==> src/rtl/hazard_pkg.sv <==
// Shared types and helpers for the pipeline hazard controller: MUL/DIV FSM state,
// forwarding-stage indices and the operand-select encoding.
package hazard_pkg;

    typedef enum logic {
        IDLE = 1'b0,
        BUSY = 1'b1
    } md_state_e;

    localparam int STG_M = 0;
    localparam int STG_W = 1;

    // Younger producers get larger codes; code 0 selects the register file.
    function automatic int fsel_code(input int stage, input int fwd_stages);
        return fwd_stages - stage;
    endfunction

endpackage

==> src/rtl/hazard_ctrl_unit_fwd_select.sv <==
// Forwarding priority search for one E-stage source operand: the youngest
// writing producer whose destination matches a non-zero source wins.
module fwd_select
    import hazard_pkg::*;
#(
    parameter int RA_W       = 5,
    parameter int FWD_STAGES = 2,
    parameter int FSEL_W     = 2
) (
    input  logic [RA_W-1:0]            rs_i,
    input  logic [FWD_STAGES*RA_W-1:0] rd_stg_i,
    input  logic [FWD_STAGES-1:0]      reg_wr_i,
    output logic [FSEL_W-1:0]          fsel_o
);

    always_comb begin
        // NOTE: default assignment first so no path leaves fsel_o unassigned (no latch).
        fsel_o = '0;
        // Scan oldest to youngest so the lowest matching stage is written last.
        for (int k = FWD_STAGES - 1; k >= 0; k--) begin
            if (reg_wr_i[k] && (rs_i != '0) && (rd_stg_i[k*RA_W +: RA_W] == rs_i)) begin
                fsel_o = FSEL_W'(fsel_code(k, FWD_STAGES));
            end
        end
    end

endmodule

==> src/rtl/hazard_ctrl_unit.sv <==
// Pipeline hazard controller: RAW forwarding selects, load-use stall, branch flush,
// multi-cycle MUL/DIV occupancy FSM and saturating stall/flush counters.
module hazard_ctrl_unit
    import hazard_pkg::*;
#(
    parameter int RA_W       = 5,
    parameter int NUM_SRC    = 2,
    parameter int FWD_STAGES = 2,
    parameter int MD_LATENCY = 4,
    parameter int CNT_W      = 32,
    localparam int FSEL_W    = $clog2(FWD_STAGES + 1)
) (
    input  logic                         clk,
    input  logic                         rst,
    input  logic [NUM_SRC*RA_W-1:0]      RsD,
    input  logic [NUM_SRC*RA_W-1:0]      RsE,
    input  logic [RA_W-1:0]              RdE,
    input  logic                         MemReadE,
    input  logic                         PCSrcE,
    input  logic                         MdStartE,
    input  logic [FWD_STAGES*RA_W-1:0]   RdStg,
    input  logic [FWD_STAGES-1:0]        RegWrStg,
    input  logic                         CntClr,
    output logic [NUM_SRC*FSEL_W-1:0]    ForwardE,
    output logic                         StallF,
    output logic                         StallD,
    output logic                         StallE,
    output logic                         FlushD,
    output logic                         FlushE,
    output logic                         FlushM,
    output logic                         MdDone,
    output logic [CNT_W-1:0]             StallCnt,
    output logic [CNT_W-1:0]             FlushCnt
);

    localparam int MDC_W    = $clog2(MD_LATENCY + 1);
    localparam bit MD_MULTI = (MD_LATENCY > 1);

    md_state_e        state_q, state_d;
    logic [MDC_W-1:0] mdc_q, mdc_d;
    logic [CNT_W-1:0] stall_cnt_q, stall_cnt_d;
    logic [CNT_W-1:0] flush_cnt_q, flush_cnt_d;
    logic             md_go, md_stall, lu_hit, lu, br;

    for (genvar i = 0; i < NUM_SRC; i++) begin : g_fwd
        fwd_select #(
            .RA_W       (RA_W),
            .FWD_STAGES (FWD_STAGES),
            .FSEL_W     (FSEL_W)
        ) u_fwd_select (
            .rs_i     (RsE[i*RA_W +: RA_W]),
            .rd_stg_i (RdStg),
            .reg_wr_i (RegWrStg),
            .fsel_o   (ForwardE[i*FSEL_W +: FSEL_W])
        );
    end

    always_ff @(posedge clk or negedge rst) begin
        if (!rst) begin
            state_q <= IDLE;
            mdc_q   <= '0;
        end else begin
            // NOTE: non-blocking assignments so every register samples pre-edge values.
            state_q <= state_d;
            mdc_q   <= mdc_d;
        end
    end

    assign md_go = MD_MULTI && (state_q == IDLE) && MdStartE;

    always_comb begin
        state_d = state_q;
        mdc_d   = mdc_q;
        case (state_q)
            IDLE: if (md_go) begin
                state_d = BUSY;
                mdc_d   = MDC_W'(MD_LATENCY - 1);
            end
            BUSY: begin
                mdc_d = mdc_q - MDC_W'(1);
                if (mdc_q <= MDC_W'(1)) begin
                    state_d = IDLE;
                    mdc_d   = '0;
                end
            end
            default: state_d = IDLE;
        endcase
    end

    always_comb begin
        lu_hit = 1'b0;
        for (int i = 0; i < NUM_SRC; i++) begin
            if (RsD[i*RA_W +: RA_W] == RdE) lu_hit = 1'b1;
        end
    end

    // An occupied E stage overrides load-use and branch; branch overrides load-use.
    always_comb begin
        md_stall = md_go || ((state_q == BUSY) && (mdc_q > MDC_W'(1)));
        lu       = MemReadE && (RdE != '0) && lu_hit && !PCSrcE && !md_stall;
        br       = PCSrcE && !md_stall;
        StallF   = md_stall || lu;
        StallD   = md_stall || lu;
        StallE   = md_stall;
        FlushD   = br;
        FlushE   = br || lu;
        FlushM   = md_stall;
        MdDone   = ((state_q == BUSY) && (mdc_q == MDC_W'(1)))
                || (!MD_MULTI && (state_q == IDLE) && MdStartE);
    end

    always_comb begin
        stall_cnt_d = stall_cnt_q;
        flush_cnt_d = flush_cnt_q;
        if (CntClr) begin
            stall_cnt_d = '0;
            flush_cnt_d = '0;
        end else begin
            if (StallF && (stall_cnt_q != '1)) stall_cnt_d = stall_cnt_q + CNT_W'(1);
            if ((FlushD || FlushE) && (flush_cnt_q != '1)) flush_cnt_d = flush_cnt_q + CNT_W'(1);
        end
    end

    always_ff @(posedge clk or negedge rst) begin
        if (!rst) begin
            stall_cnt_q <= '0;
            flush_cnt_q <= '0;
        end else begin
            stall_cnt_q <= stall_cnt_d;
            flush_cnt_q <= flush_cnt_d;
        end
    end

    assign StallCnt = stall_cnt_q;
    assign FlushCnt = flush_cnt_q;

endmodule

==> config.mk <==
export PLATFORM = ihp-sg13g2
export DESIGN_NAME = hazard_ctrl_unit
export DESIGN_NICKNAME = d
export VERILOG_FILES = /design/src/rtl/hazard_pkg.sv /design/src/rtl/hazard_ctrl_unit_fwd_select.sv /design/src/rtl/hazard_ctrl_unit.sv
export SDC_FILE = /design/constraint.sdc
export NUM_CORES = 1
export LEC_CHECK = 0
export BUFFER_PORTS_ARGS = -buffer_cell sg13g2_buf_4
export CAP_MARGIN = 30
export CELL_PAD_IN_SITES_DETAIL_PLACEMENT = 0
export CELL_PAD_IN_SITES_GLOBAL_PLACEMENT = 1
export CORE_MARGIN = 24
export CORE_UTILIZATION = 35
export DETAILED_ROUTE_END_ITERATION = 12
export PLACE_DENSITY_LB_ADDON = 0.05
export SYNTH_ARGS = -nofsm -noshare
export SYNTH_HDL_FRONTEND = slang
export SYNTH_SLANG_ARGS = --single-unit
==> constraint.sdc <==
create_clock -name clk -period 2.8 [get_ports clk]
set_input_delay 0.28 -clock clk [delete_from_list [all_inputs] [get_ports clk]]
set_output_delay 0.28 -clock clk [all_outputs]
set_load 0.05 [all_outputs]
# Yosys cells after proc, flatten, opt, wreduce, memory -nomap -nowiden
# Index checks and enable logic that the tools add are counted.
# classes
addsub,3
n_lt_le_gt_ge,2
eq_ne,10
mux,16
bitwise,1
n_reduce_logical,29
# op_table
operator,count
two-way mux 32 bit,4
adder 32 x 1 -> 32 bit (second input constant),2
inequality test 32 bit (second input constant),2
== test 5 bit,6
logical AND 1 bit,18
nonzero test 5 bit,3
two-way mux 1 bit,6
two-way mux 3 bit,2
one-hot mux 3 bit (2 select lines),1
logical OR 1 bit,4
two-way mux 2 bit,2
nonzero test 2 bit,2
== test 3 x 1 -> 1 bit (second input constant),1
> comparator 3 x 1 -> 1 bit (second input constant),1
<= comparator 3 x 1 -> 1 bit (second input constant),1
subtractor 3 x 1 -> 3 bit (second input constant),1
zero test 1 bit,2
inequality test 2 bit (second input constant),1
one-hot mux 1 bit (2 select lines),1
inverter 1 bit,1
# totals
regBits,68
input_bits,43
out_inout_bits,75
word_cells,65

# Longest topological paths before layout
# Gate-level depths: netlist (run 1).
# logic_depth
depth_word,11
ltp_mapped,10
depth_no_buf,7

# By module
# Synthesis (run 1) repeated with hierarchy kept, for this count alone.
# hier_totals
hier_cells,510
hier_area_um2,7976.0
# by_module_without_submodules
mod,n_inst,cells_per_inst,area_each_um2,seq_area_each_um2
hazard_ctrl_unit,1,476,7471.6,3331.2
fwd_select,2,17,252.2,0.0

# Least setup slack after synthesis (run 1)
# Ideal clock, no wire load.
# synth_timing
path_type,in2out
from,in RdStg[4]
to,out ForwardE[0]
arrival_ns,1.661
required_time_ns,2.520
slack_ns,0.859
cell_stages,4
path_buffers,0
cell_sequence,xnor2_1 nand4_1 nor4_1 nor4_1
# synth_via
elab_chain_len,3
# synth_lines
item,line_no,source
start: declaration,hazard_ctrl_unit.sv:21,"input logic [FWD_STAGES*RA_W-1:0] RdStg,"
== test 5 bit,hazard_ctrl_unit_fwd_select.sv:21,if (reg_wr_i[k] && (rs_i != '0) && (rd_stg_i[k*RA_W +: RA_W] == rs_i)) begin
logical AND 1 bit,hazard_ctrl_unit_fwd_select.sv:21,
two-way mux 2 bit,hazard_ctrl_unit_fwd_select.sv:21,
end: declaration,hazard_ctrl_unit.sv:24,"output logic [NUM_SRC*FSEL_W-1:0] ForwardE,"
# Every way passes these cells.

# Worst setup path after layout (run 1)
# layout_timing
from,"reg stall_cnt_q[23], in the netlist StallCnt[23]"
to,"reg stall_cnt_q[12], in the netlist StallCnt[12]"
# layout_via
elab_chain_len,3
# layout_lines
item,line_no,source
start: declaration,hazard_ctrl_unit.sv:41,"logic [CNT_W-1:0] stall_cnt_q, stall_cnt_d;"
start signal: assignment,hazard_ctrl_unit.sv:129,stall_cnt_q <= stall_cnt_d;
inequality test 32 bit,hazard_ctrl_unit.sv:119,if (StallF && (stall_cnt_q != '1)) stall_cnt_d = stall_cnt_q + CNT_W'(1);
logical AND 1 bit,hazard_ctrl_unit.sv:119,
nonzero test 2 bit (no source line),n/a,
# Every way passes these cells.
# A chain may end at the register's enable or synchronous reset.

==> results.py, run 1 <==
metrics = {
    "outcome": {
        "status": "finished with violations",
        "violations": "max-fanout violations",
    },
    "drt": {
        "num_vias": 3851,
        "ant_nets": 0,
        "firstDrtPassIters": 4,
        "viasPerCell": 5.87,
        "avgRoutedWirePerCell_microns": 28.1,
        "drt-total-wl_microns": 18400,
        "first_iter_violations": 246,
        "drc": 0,
    },
    "die": {
        "die_area_sq_um": 39900,
        "die_w_microns": 200,
        "coreArea_sq_um": 22400,
        "die_y_microns": 200,
        "ios": 118,
        "num_rows": 39,
        "well_tap_count": 0,
        "initial_utilization_pct": 36.1,
    },
    "cts": {
        "ctsRootBufferMaster": "buf_8",
        "cts_tree": "built",
        "clock_sinks": 68,
        "cts_buffers": 17,
        "postCtsSetupRepairBufs": 0,
        "htreeDepth": 4,
        "ctsHoldBuffers": 0,
        "cts_resized": 0,
        "clock_path_buffers": 2,
        "path_clk_slew_ns": 0.03,
        "insertion_delay_ns": 0.29,
    },
    "hold_path": {
        "holdCritStartpoint": "CntClr",
        "min_path_type": "primary input to flop",
    },
    "global_routing": {
        "grt_pass1_vias": 4183,
        "grt.overflow.total": 0,
        "track_usage_pct": 6.40,
        "grt_max_degree": 17,
        "antenna_found_initial": 0,
        "grt_pass1_wl_microns": 29000,
    },
    "final_layout": {
        "nets": 689,
        "layout_common_cells": "117 x buf_4, 68 x dfrbpq_1, 47 x nor2_1, 42 x inv_1, 38 x buf_1",
        "final_common_cell": "buf_4",
        "drive_gt1_share_pct": 22.9,
        "utilization_pct": 46.4,
        "antenna_cells": 0,
        "area_growth_pct": 28.8,
    },
    "logic_synthesis": {
        "muxShareOfSynthArea_pct": 6.07,
        "avgSynthCellArea_sq_um": 15.9,
        "synth.distinct_cells": 36,
        "yosys.area_share.xor_xnor_pct": 6.12,
        "synth_comb_area_leader": "simple AND/OR/NAND/NOR gates",
        "ys_warn_count": 1,
        "ys_ff_latch": 68,
        "synth-seq-area-share_pct": 41.3,
        "syn_inst": 506,
        "synth_compound_area_share_pct": 8.68,
        "synth-simple-area-share_pct": 30.0,
        "synthesis.nets": 549,
        "netlist_area_sq_um": 8070,
    },
    "power_and_ir_drop": {
        "total_power_mw": 3.14,
        "p_comb_share_pct": 16.6,
        "powerDensity_nw_per_um2": 302,
        "leakagePower_nw": 812,
        "p_sw_mw": 0.728,
        "power_frac_clock_pct": 39.1,
        "peakVddDrop_uv": 4450,
        "swShare_pct": 23.2,
        "power_frac_seq_pct": 44.3,
        "p_int_mw": 2.41,
    },
    "setup_path": {
        "start_kind": "flop",
        "cp-end-kind": "flop",
        "r2r_start": "StallCnt[23]$_DFFE_PN0P_",
        "cp_data_required_time_ns": 2.96,
        "critical_path_class": "flop to flop",
        "timing.critical_path.from": "StallCnt[23]$_DFFE_PN0P_",
        "crit_arrival_ns": 2.08,
        "cp_max_fo": 8,
    },
    "timing": {
        "fanout_violations": 1,
        "worstMarginPinSlew_ns": 0.417,
        "slew_headroom_pct": 83.4,
        "tns_ns": 0,
        "slew_viol_final": 0,
        "hold_viol": 0,
        "rsz0062_at_grt": "no",
        "skew_ns": 0.00544,
        "final.period_utilization_pct": 68.5,
        "fin_crit_ns": 1.92,
        "fmax_mhz": 521,
        "setup_viol": 0,
    },
    "placement": {
        "portBuffers": 117,
        "hpwl_microns": 14900,
        "gp_congestion": 0.583,
    },
    "run": {
        "drv_cap": 0,
    },
}
[state kept, by name, summed over array words and instances (netlist names)]
signal and count:
FlushCnt 32, StallCnt 32, mdc_q 3, state_q 1
[cell type report]
type | instances | area [sq um]
Timing Repair Buffer | 155 | 1970
Inverter | 30 | 163
Clock buffer | 17 | 749
Sequential cell | 68 | 3330
Clock inverter | 12 | 65.3
Multi-Input combinational cell | 374 | 4100
Fill cell | 1361 | 12000
[metrics by stage]
stage | hold WS (ns) | cell area, sq um | instances | setup WS [ns]
CTS | 0.127 | 10400 | 656 | 0.818
global route | 0.124 | 10400 | 656 | 0.664
global placement | 0.294 | 9570 | 627 | 0.872
floorplan | 0.272 | 8070 | 506 | 0.859
detailed placement | 0.301 | 9570 | 627 | 0.845
finish | 0.143 | 10400 | 656 | 0.881
[logic make-up (layout without fill, tap and decap cells)]
family | Yosys count | in the layout
DFF | 68 | 68
buffers and inverters | 64 | 214
and+or+nand+nor | 239 | 239
muxes | 27 | 27
AOI/OAI and AO/OA | 74 | 74
xor gates and xnor gates | 34 | 34
[cell usage after synthesis (all sizes together)]
master | n | area (sq um)
xor2 | 14 | 203
and4 | 10 | 147
nor3 | 12 | 116
xnor2 | 20 | 290
nand3b | 4 | 50.8
buf | 34 | 468
nand3 | 20 | 181
o21ai | 29 | 263
nand4 | 22 | 240
or3 | 18 | 229
and2 | 6 | 54.4
or4 | 7 | 102
a221oi | 2 | 29.0
and3 | 4 | 50.8
or2 | 12 | 112
nor2 | 48 | 352
dfrbpq | 68 | 3330
a22oi | 2 | 21.7
mux2 | 27 | 490
inv | 30 | 163
nor4 | 21 | 327
a21o | 4 | 50.8
nand2 | 27 | 200
nor2b | 27 | 249
nand2b | 1 | 9.07
a21oi | 37 | 336
[power by group through the flow]
stage | Clock [mW] | Combinational (mW) | Sequential, mW
5_1_grt | 1.30 | 0.575 | 1.39
6_report | 1.23 | 0.520 | 1.39
3_3_place_gp | 0 | 0.520 | 1.40
2_1_floorplan | 0 | 0.426 | 1.42
4_1_cts | 1.26 | 0.528 | 1.39
3_5_place_dp | 0 | 0.526 | 1.40
[per-layer routing]
| layer | track usage [%] | wire (microns) | vias to the layer above |
|---|---|---|---|
| Metal3 | 9.74 | 7830 | 25 |
| Metal5 | 0 | 0 | - |
| Metal2 | 16.6 | 10500 | 1709 |
| Metal1 | - | - | 2117 |
| Metal4 | 0 | 137 | 0 |
[worst max-delay path, stage by stage, from the launching register on]
cell and delay (ns):
dfrbpq_1 0.24, and4_1 0.23, nand4_1 0.30, nor4_2 0.23, or3_1 0.23, buf_1 0.17
buf_1 0.19, o21ai_1 0.10, a21oi_1 0.08
[worst paths after layout]
path                                            endpoint  slack, ns  cells after the start
max in group asynchronous       FlushCnt[31]$_DFFE_PN0P_       2.02                      3
min in group asynchronous       StallCnt[16]$_DFFE_PN0P_       0.20                      1
worst max-delay path            StallCnt[12]$_DFFE_PN0P_       0.88                      8
worst min-delay path            StallCnt[28]$_DFFE_PN0P_       0.14                      2
worst max register to register  StallCnt[12]$_DFFE_PN0P_       0.88                      8
worst min register to register      mdc_q[2]$_DFFE_PN0P_       0.30                      2
Power figures use the tool's default switching activity.
==> inputs of run 2 (changes only) <==
==> constraint.sdc (replaced) <==
create_clock -name clk -period 1.8 [get_ports clk]
set_input_delay 0.18 -clock clk [delete_from_list [all_inputs] [get_ports clk]]
set_output_delay 0.18 -clock clk [all_outputs]
set_load 0.05 [all_outputs]
==> results.py, run 2 (synthesis results as in run 1) <==
metrics = {
    "cts": {
        "path_clk_slew_ns": 0.03,
        "cts_buffers": 17,
        "insertion_delay_ns": 0.29,
        "ctsRootBufferMaster": "buf_8",
        "cts_tree": "built",
        "clock_sinks": 68,
        "htreeDepth": 4,
        "clock_path_buffers": 2,
    },
    "power_and_ir_drop": {
        "power_frac_seq_pct": 43.7,
        "p_sw_mw": 1.14,
        "peakVddDrop_uv": 10400,
        "swShare_pct": 23.1,
        "leakagePower_nw": 802,
        "p_int_mw": 3.80,
        "power_frac_clock_pct": 38.6,
        "p_comb_share_pct": 17.7,
        "powerDensity_nw_per_um2": 466,
    },
    "outcome": {
        "violations": "max-fanout violations",
        "status": "finished with violations",
    },
    "placement": {
        "hpwl_microns": 15300,
        "gp_congestion": 0.579,
        "place_inst": 650,
        "portBuffers": 117,
        "place_ws_ns": 0.133,
    },
    "drt": {
        "ant_nets": 0,
        "wl_metal3_microns": 7980,
        "num_vias": 4055,
        "metal2_length_microns": 10700,
        "route.metal4.wl_microns": 138,
        "viasPerCell": 5.95,
        "firstDrtPassIters": 4,
        "avgRoutedWirePerCell_microns": 27.6,
        "first_iter_violations": 163,
        "drt-total-wl_microns": 18800,
        "drc": 0,
    },
    "setup_path": {
        "path_buf_inv": 2,
        "cp_data_required_time_ns": 1.97,
        "start_kind": "flop",
        "critical_path_class": "flop to flop",
        "crit_arrival_ns": 1.79,
        "cp-end-kind": "flop",
        "cp_cell_sequence": "and4_1, nand4_1, nor4_2, or3_1, buf_1, buf_2, o21ai_1, a21oi_1",
        "cp_slowest_cell": "dfrbpq_1",
        "crit_family": "simple AND/OR/NAND/NOR gates",
        "cp_max_fo": 8,
        "slowest_delay_ns": 0.24,
    },
    "final_layout": {
        "layout_common_cells": "118 x buf_4, 68 x dfrbpq_1, 52 x buf_1, 47 x nor2_1, 42 x inv_1",
        "area_growth_pct": 31.7,
        "antenna_cells": 0,
        "final_common_cell": "buf_4",
        "nets": 714,
        "drive_gt1_share_pct": 23.8,
        "instances_no_fill": 681,
    },
    "timing": {
        "rsz0062_at_grt": "no",
        "holdWs_ns": 0.0313,
        "fmax_mhz": 617,
        "slew_viol_final": 0,
        "skew_ns": 0.00506,
        "finalWorstSetupSlack_ns": 0.179,
        "setup_viol": 0,
        "fanout_violations": 1,
        "hold_viol": 0,
        "fin_crit_ns": 1.62,
        "tns_ns": 0,
        "worstMarginPinSlew_ns": 0.306,
        "final.period_utilization_pct": 90.0,
        "slew_headroom_pct": 87.8,
    },
    "global_routing": {
        "busiest_layer": "Metal2",
        "track_usage_pct": 6.48,
        "grt_pass1_vias": 4188,
        "antenna_found_initial": 0,
        "grt_max_degree": 17,
        "gr-usage-metal2_pct": 16.7,
        "grt_util_metal4_pct": 0,
        "grt_pass1_wl_microns": 29200,
        "grt_util_metal3_pct": 9.96,
        "grt.overflow.total": 0,
    },
    "hold_path": {
        "min_path_type": "primary input to flop",
    },
    "die": {
        "well_tap_count": 0,
        "die_y_microns": 200,
        "die_area_sq_um": 39900,
        "die_w_microns": 200,
        "coreArea_sq_um": 22400,
        "ios": 118,
        "num_rows": 39,
        "initial_utilization_pct": 36.1,
    },
    "run": {
        "drv_cap": 0,
    },
}
==> run 2: cell count changes in the layout (fill, tap and decap cells not counted) <==
cell   previous run  this run
buf_2             0         8
buf_8             1         3
buf_4           117       118
buf_1            38        52
or2_2             2         3
or2_1            10         9
==> run 2: worst paths after layout <==
path | slack (ns) | cells after the start | startpoint | to
setup / recovery | 0.18 | 8 | StallCnt[9]$_DFFE_PN0P_ | StallCnt[15]$_DFFE_PN0P_
hold / removal | 0.03 | 2 | CntClr | FlushCnt[0]$_DFFE_PN0P_
setup reg to reg | 0.18 | 8 | StallCnt[9]$_DFFE_PN0P_ | StallCnt[15]$_DFFE_PN0P_
hold reg to reg | 0.30 | 2 | mdc_q[2]$_DFFE_PN0P_ | mdc_q[2]$_DFFE_PN0P_
max in group asynchronous | 1.20 | 3 | rst | FlushCnt[23]$_DFFE_PN0P_
min in group asynchronous | 0.11 | 1 | rst | StallCnt[16]$_DFFE_PN0P_
==> run 2: area by class of cell <==
cell class	count	area, sq um
inverter	30	163
timing repair buffer	180	2210
multi-input combinational	374	4100
sequential	68	3330
clock buffer	17	749
clock inverter	12	65.3
fill	1335	11700
==> run 2: timing repair <==
action	CTS	global route
gates resized for setup	0	1
setup buffers	0	2
hold buffers	0	0
setup endpoints to repair	0	1
==> run 2: per-layer routing <==
metal   up-vias  part of all wire (%)
Metal2     1845                    57
Metal4        0                  0.73
Metal1     2168                     -
Metal5        -                     0
Metal3       42                    42
==> run 2: per-stage QoR <==
stage                     area [sq um]  total power [mW]  util, %
after floorplan                   8070              2.87        -
after global placement            9790              3.05     43.8
after detailed placement          9790              3.06     43.8
after CTS                        10600              4.99     47.4
after global routing             10600              5.14     47.5
final                            10600              4.95     47.5
==> run 2: power groups by stage <==
stage                     clock [mW]  combinational [mW]  sequential [mW]
after detailed placement           0               0.877             2.18
after global placement             0               0.870             2.18
after CTS                       1.95               0.880             2.16
after global routing            2.02               0.958             2.17
final                           1.91               0.875             2.16
after floorplan                    0               0.662             2.21
==> run 2: worst reg2reg max path, stage delays in order (launching register included) <==
cell      delay, ns
dfrbpq_1       0.24
and4_1         0.22
nand4_1        0.20
nor4_2         0.23
or3_1          0.15
buf_1          0.15
buf_2          0.16
o21ai_1        0.08
a21oi_1        0.06
==> inputs of run 3 (changes only) <==
==> constraint.sdc (replaced) <==
create_clock -name clk -period 1.79 [get_ports clk]
set_input_delay 0.179 -clock clk [delete_from_list [all_inputs] [get_ports clk]]
set_output_delay 0.179 -clock clk [all_outputs]
set_load 0.05 [all_outputs]
==> results.py, run 3 (synthesis results as in run 1) <==
metrics = {
    "outcome": {
        "status": "finished with violations",
        "violations": "max-fanout violations",
    },
    "power_and_ir_drop": {
        "p_sw_mw": 1.15,
        "leakagePower_nw": 807,
        "swShare_pct": 23.2,
        "p_comb_share_pct": 17.7,
        "total_power_mw": 4.96,
        "power_frac_seq_pct": 43.6,
        "peakVddDrop_uv": 2890,
        "power_frac_clock_pct": 38.6,
        "p_int_mw": 3.81,
        "powerDensity_nw_per_um2": 467,
    },
    "cts": {
        "cts_buffers": 17,
        "htreeDepth": 4,
        "path_clk_slew_ns": 0.03,
        "ctsHoldBuffers": 0,
        "postCtsSetupRepairBufs": 0,
        "cts_resized": 0,
        "insertion_delay_ns": 0.30,
        "ctsRootBufferMaster": "buf_8",
        "clock_path_buffers": 2,
        "cts_tree": "built",
        "clock_sinks": 68,
    },
    "final_layout": {
        "fillers": 1310,
        "ff_latch_area_sq_um": 3330,
        "nets": 718,
        "multiInputGateArea_sq_um": 4100,
        "antenna_cells": 0,
        "layout_common_cells": "117 x buf_4, 68 x dfrbpq_1, 65 x buf_1, 47 x nor2_1, 42 x inv_1",
        "area_growth_pct": 31.8,
        "drive_gt1_share_pct": 22.2,
        "final_common_cell": "buf_4",
    },
    "timing": {
        "slew_headroom_pct": 86.7,
        "tns_ns": 0,
        "rsz0062_at_grt": "no",
        "final.period_utilization_pct": 91.5,
        "fin_crit_ns": 1.64,
        "skew_ns": 0.00660,
        "holdWs_ns": 0.0950,
        "slew_viol_final": 0,
        "fanout_violations": 1,
        "setup_viol": 0,
        "fmax_mhz": 610,
        "hold_viol": 0,
        "worstMarginPinSlew_ns": 0.333,
    },
    "setup_path": {
        "start_kind": "flop",
        "rrSetupSlack_ns": 0.20,
        "critical_path_class": "flop to output port",
        "cp_data_required_time_ns": 1.61,
        "crit_arrival_ns": 1.46,
        "cp_max_fo": 8,
        "cp-end-kind": "output port",
    },
    "die": {
        "num_rows": 39,
        "die_area_sq_um": 39900,
        "die_w_microns": 200,
        "initial_utilization_pct": 36.1,
        "well_tap_count": 0,
        "ios": 118,
        "coreArea_sq_um": 22400,
        "die_y_microns": 200,
    },
    "drt": {
        "drt-total-wl_microns": 18800,
        "viasPerCell": 5.90,
        "drc": 0,
        "firstDrtPassIters": 4,
        "first_iter_violations": 169,
        "ant_nets": 0,
        "num_vias": 4039,
        "avgRoutedWirePerCell_microns": 27.4,
    },
    "global_routing": {
        "grt_pass1_vias": 4229,
        "grt_max_degree": 17,
        "grt_pass1_wl_microns": 29100,
        "antenna_found_initial": 0,
        "grt.overflow.total": 0,
        "track_usage_pct": 6.43,
    },
    "run": {
        "drv_cap": 0,
    },
    "hold_path": {
        "min_path_type": "primary input to asynchronous set/reset pin",
    },
    "placement": {
        "portBuffers": 117,
        "gp_congestion": 0.582,
        "hpwl_microns": 15300,
    },
}
-- run 3: layout make-up --
type                    instances  area share, %
repair buffers                184           20.9
clock inverters                12          0.615
multi-input cells             374           38.6
flip-flops and latches         68           31.3
inverters                      30           1.54
clock buffers                  17           7.05
-- run 3: power by group through the flow --
stage / clock [mW] / sequential [mW] / combinational (mW)
2_1_floorplan: 0 / 2.22 / 0.666
5_1_grt: 2.01 / 2.17 / 0.956
6_report: 1.92 / 2.16 / 0.879
4_1_cts: 1.95 / 2.16 / 0.888
3_3_place_gp: 0 / 2.18 / 0.876
3_5_place_dp: 0 / 2.18 / 0.885
-- run 3: layer usage --
layer	track usage [%]	vias up	wire length (microns)
Metal5	0	-	0
Metal4	0.0446	0	139
Metal3	9.85	32	8000
Metal2	16.6	1823	10600
Metal1	-	2184	-
-- run 3: critical path, stage by stage, from the launching register on --
cell and delay [ns]:
dfrbpq_1 0.20, or2_1 0.13, a21oi_1 0.12, o21ai_1 0.16, or2_1 0.23, buf_8 0.12, inv_1 0.07, buf_4 0.14
-- run 3: through the flow --
stage | worst slack, ns | cell area, sq um | util, % | cells
finish | 0.151 | 10600 | 47.5 | 685
global route | 0.0270 | 10600 | 47.5 | 685
CTS | 0.135 | 10600 | 47.5 | 685
detailed placement | 0.177 | 9810 | 43.9 | 656
global placement | 0.199 | 9810 | 43.9 | 656
floorplan | 0.0510 | 8070 | - | 506
-- run 3: path summary, 6_finish.rpt --
check / from / depth (start not counted) / end
min reg2reg: mdc_q[2]$_DFFE_PN0P_ / 2 / mdc_q[2]$_DFFE_PN0P_
min: rst / 1 / StallCnt[21]$_DFFE_PN0P_
max in group asynchronous: rst / 3 / FlushCnt[5]$_DFFE_PN0P_
max: mdc_q[1]$_DFFE_PN0P_ / 7 / FlushE
min in group clk: MdStartE / 3 / mdc_q[0]$_DFFE_PN0P_
max reg2reg: StallCnt[12]$_DFFE_PN0P_ / 7 / StallCnt[9]$_DFFE_PN0P_
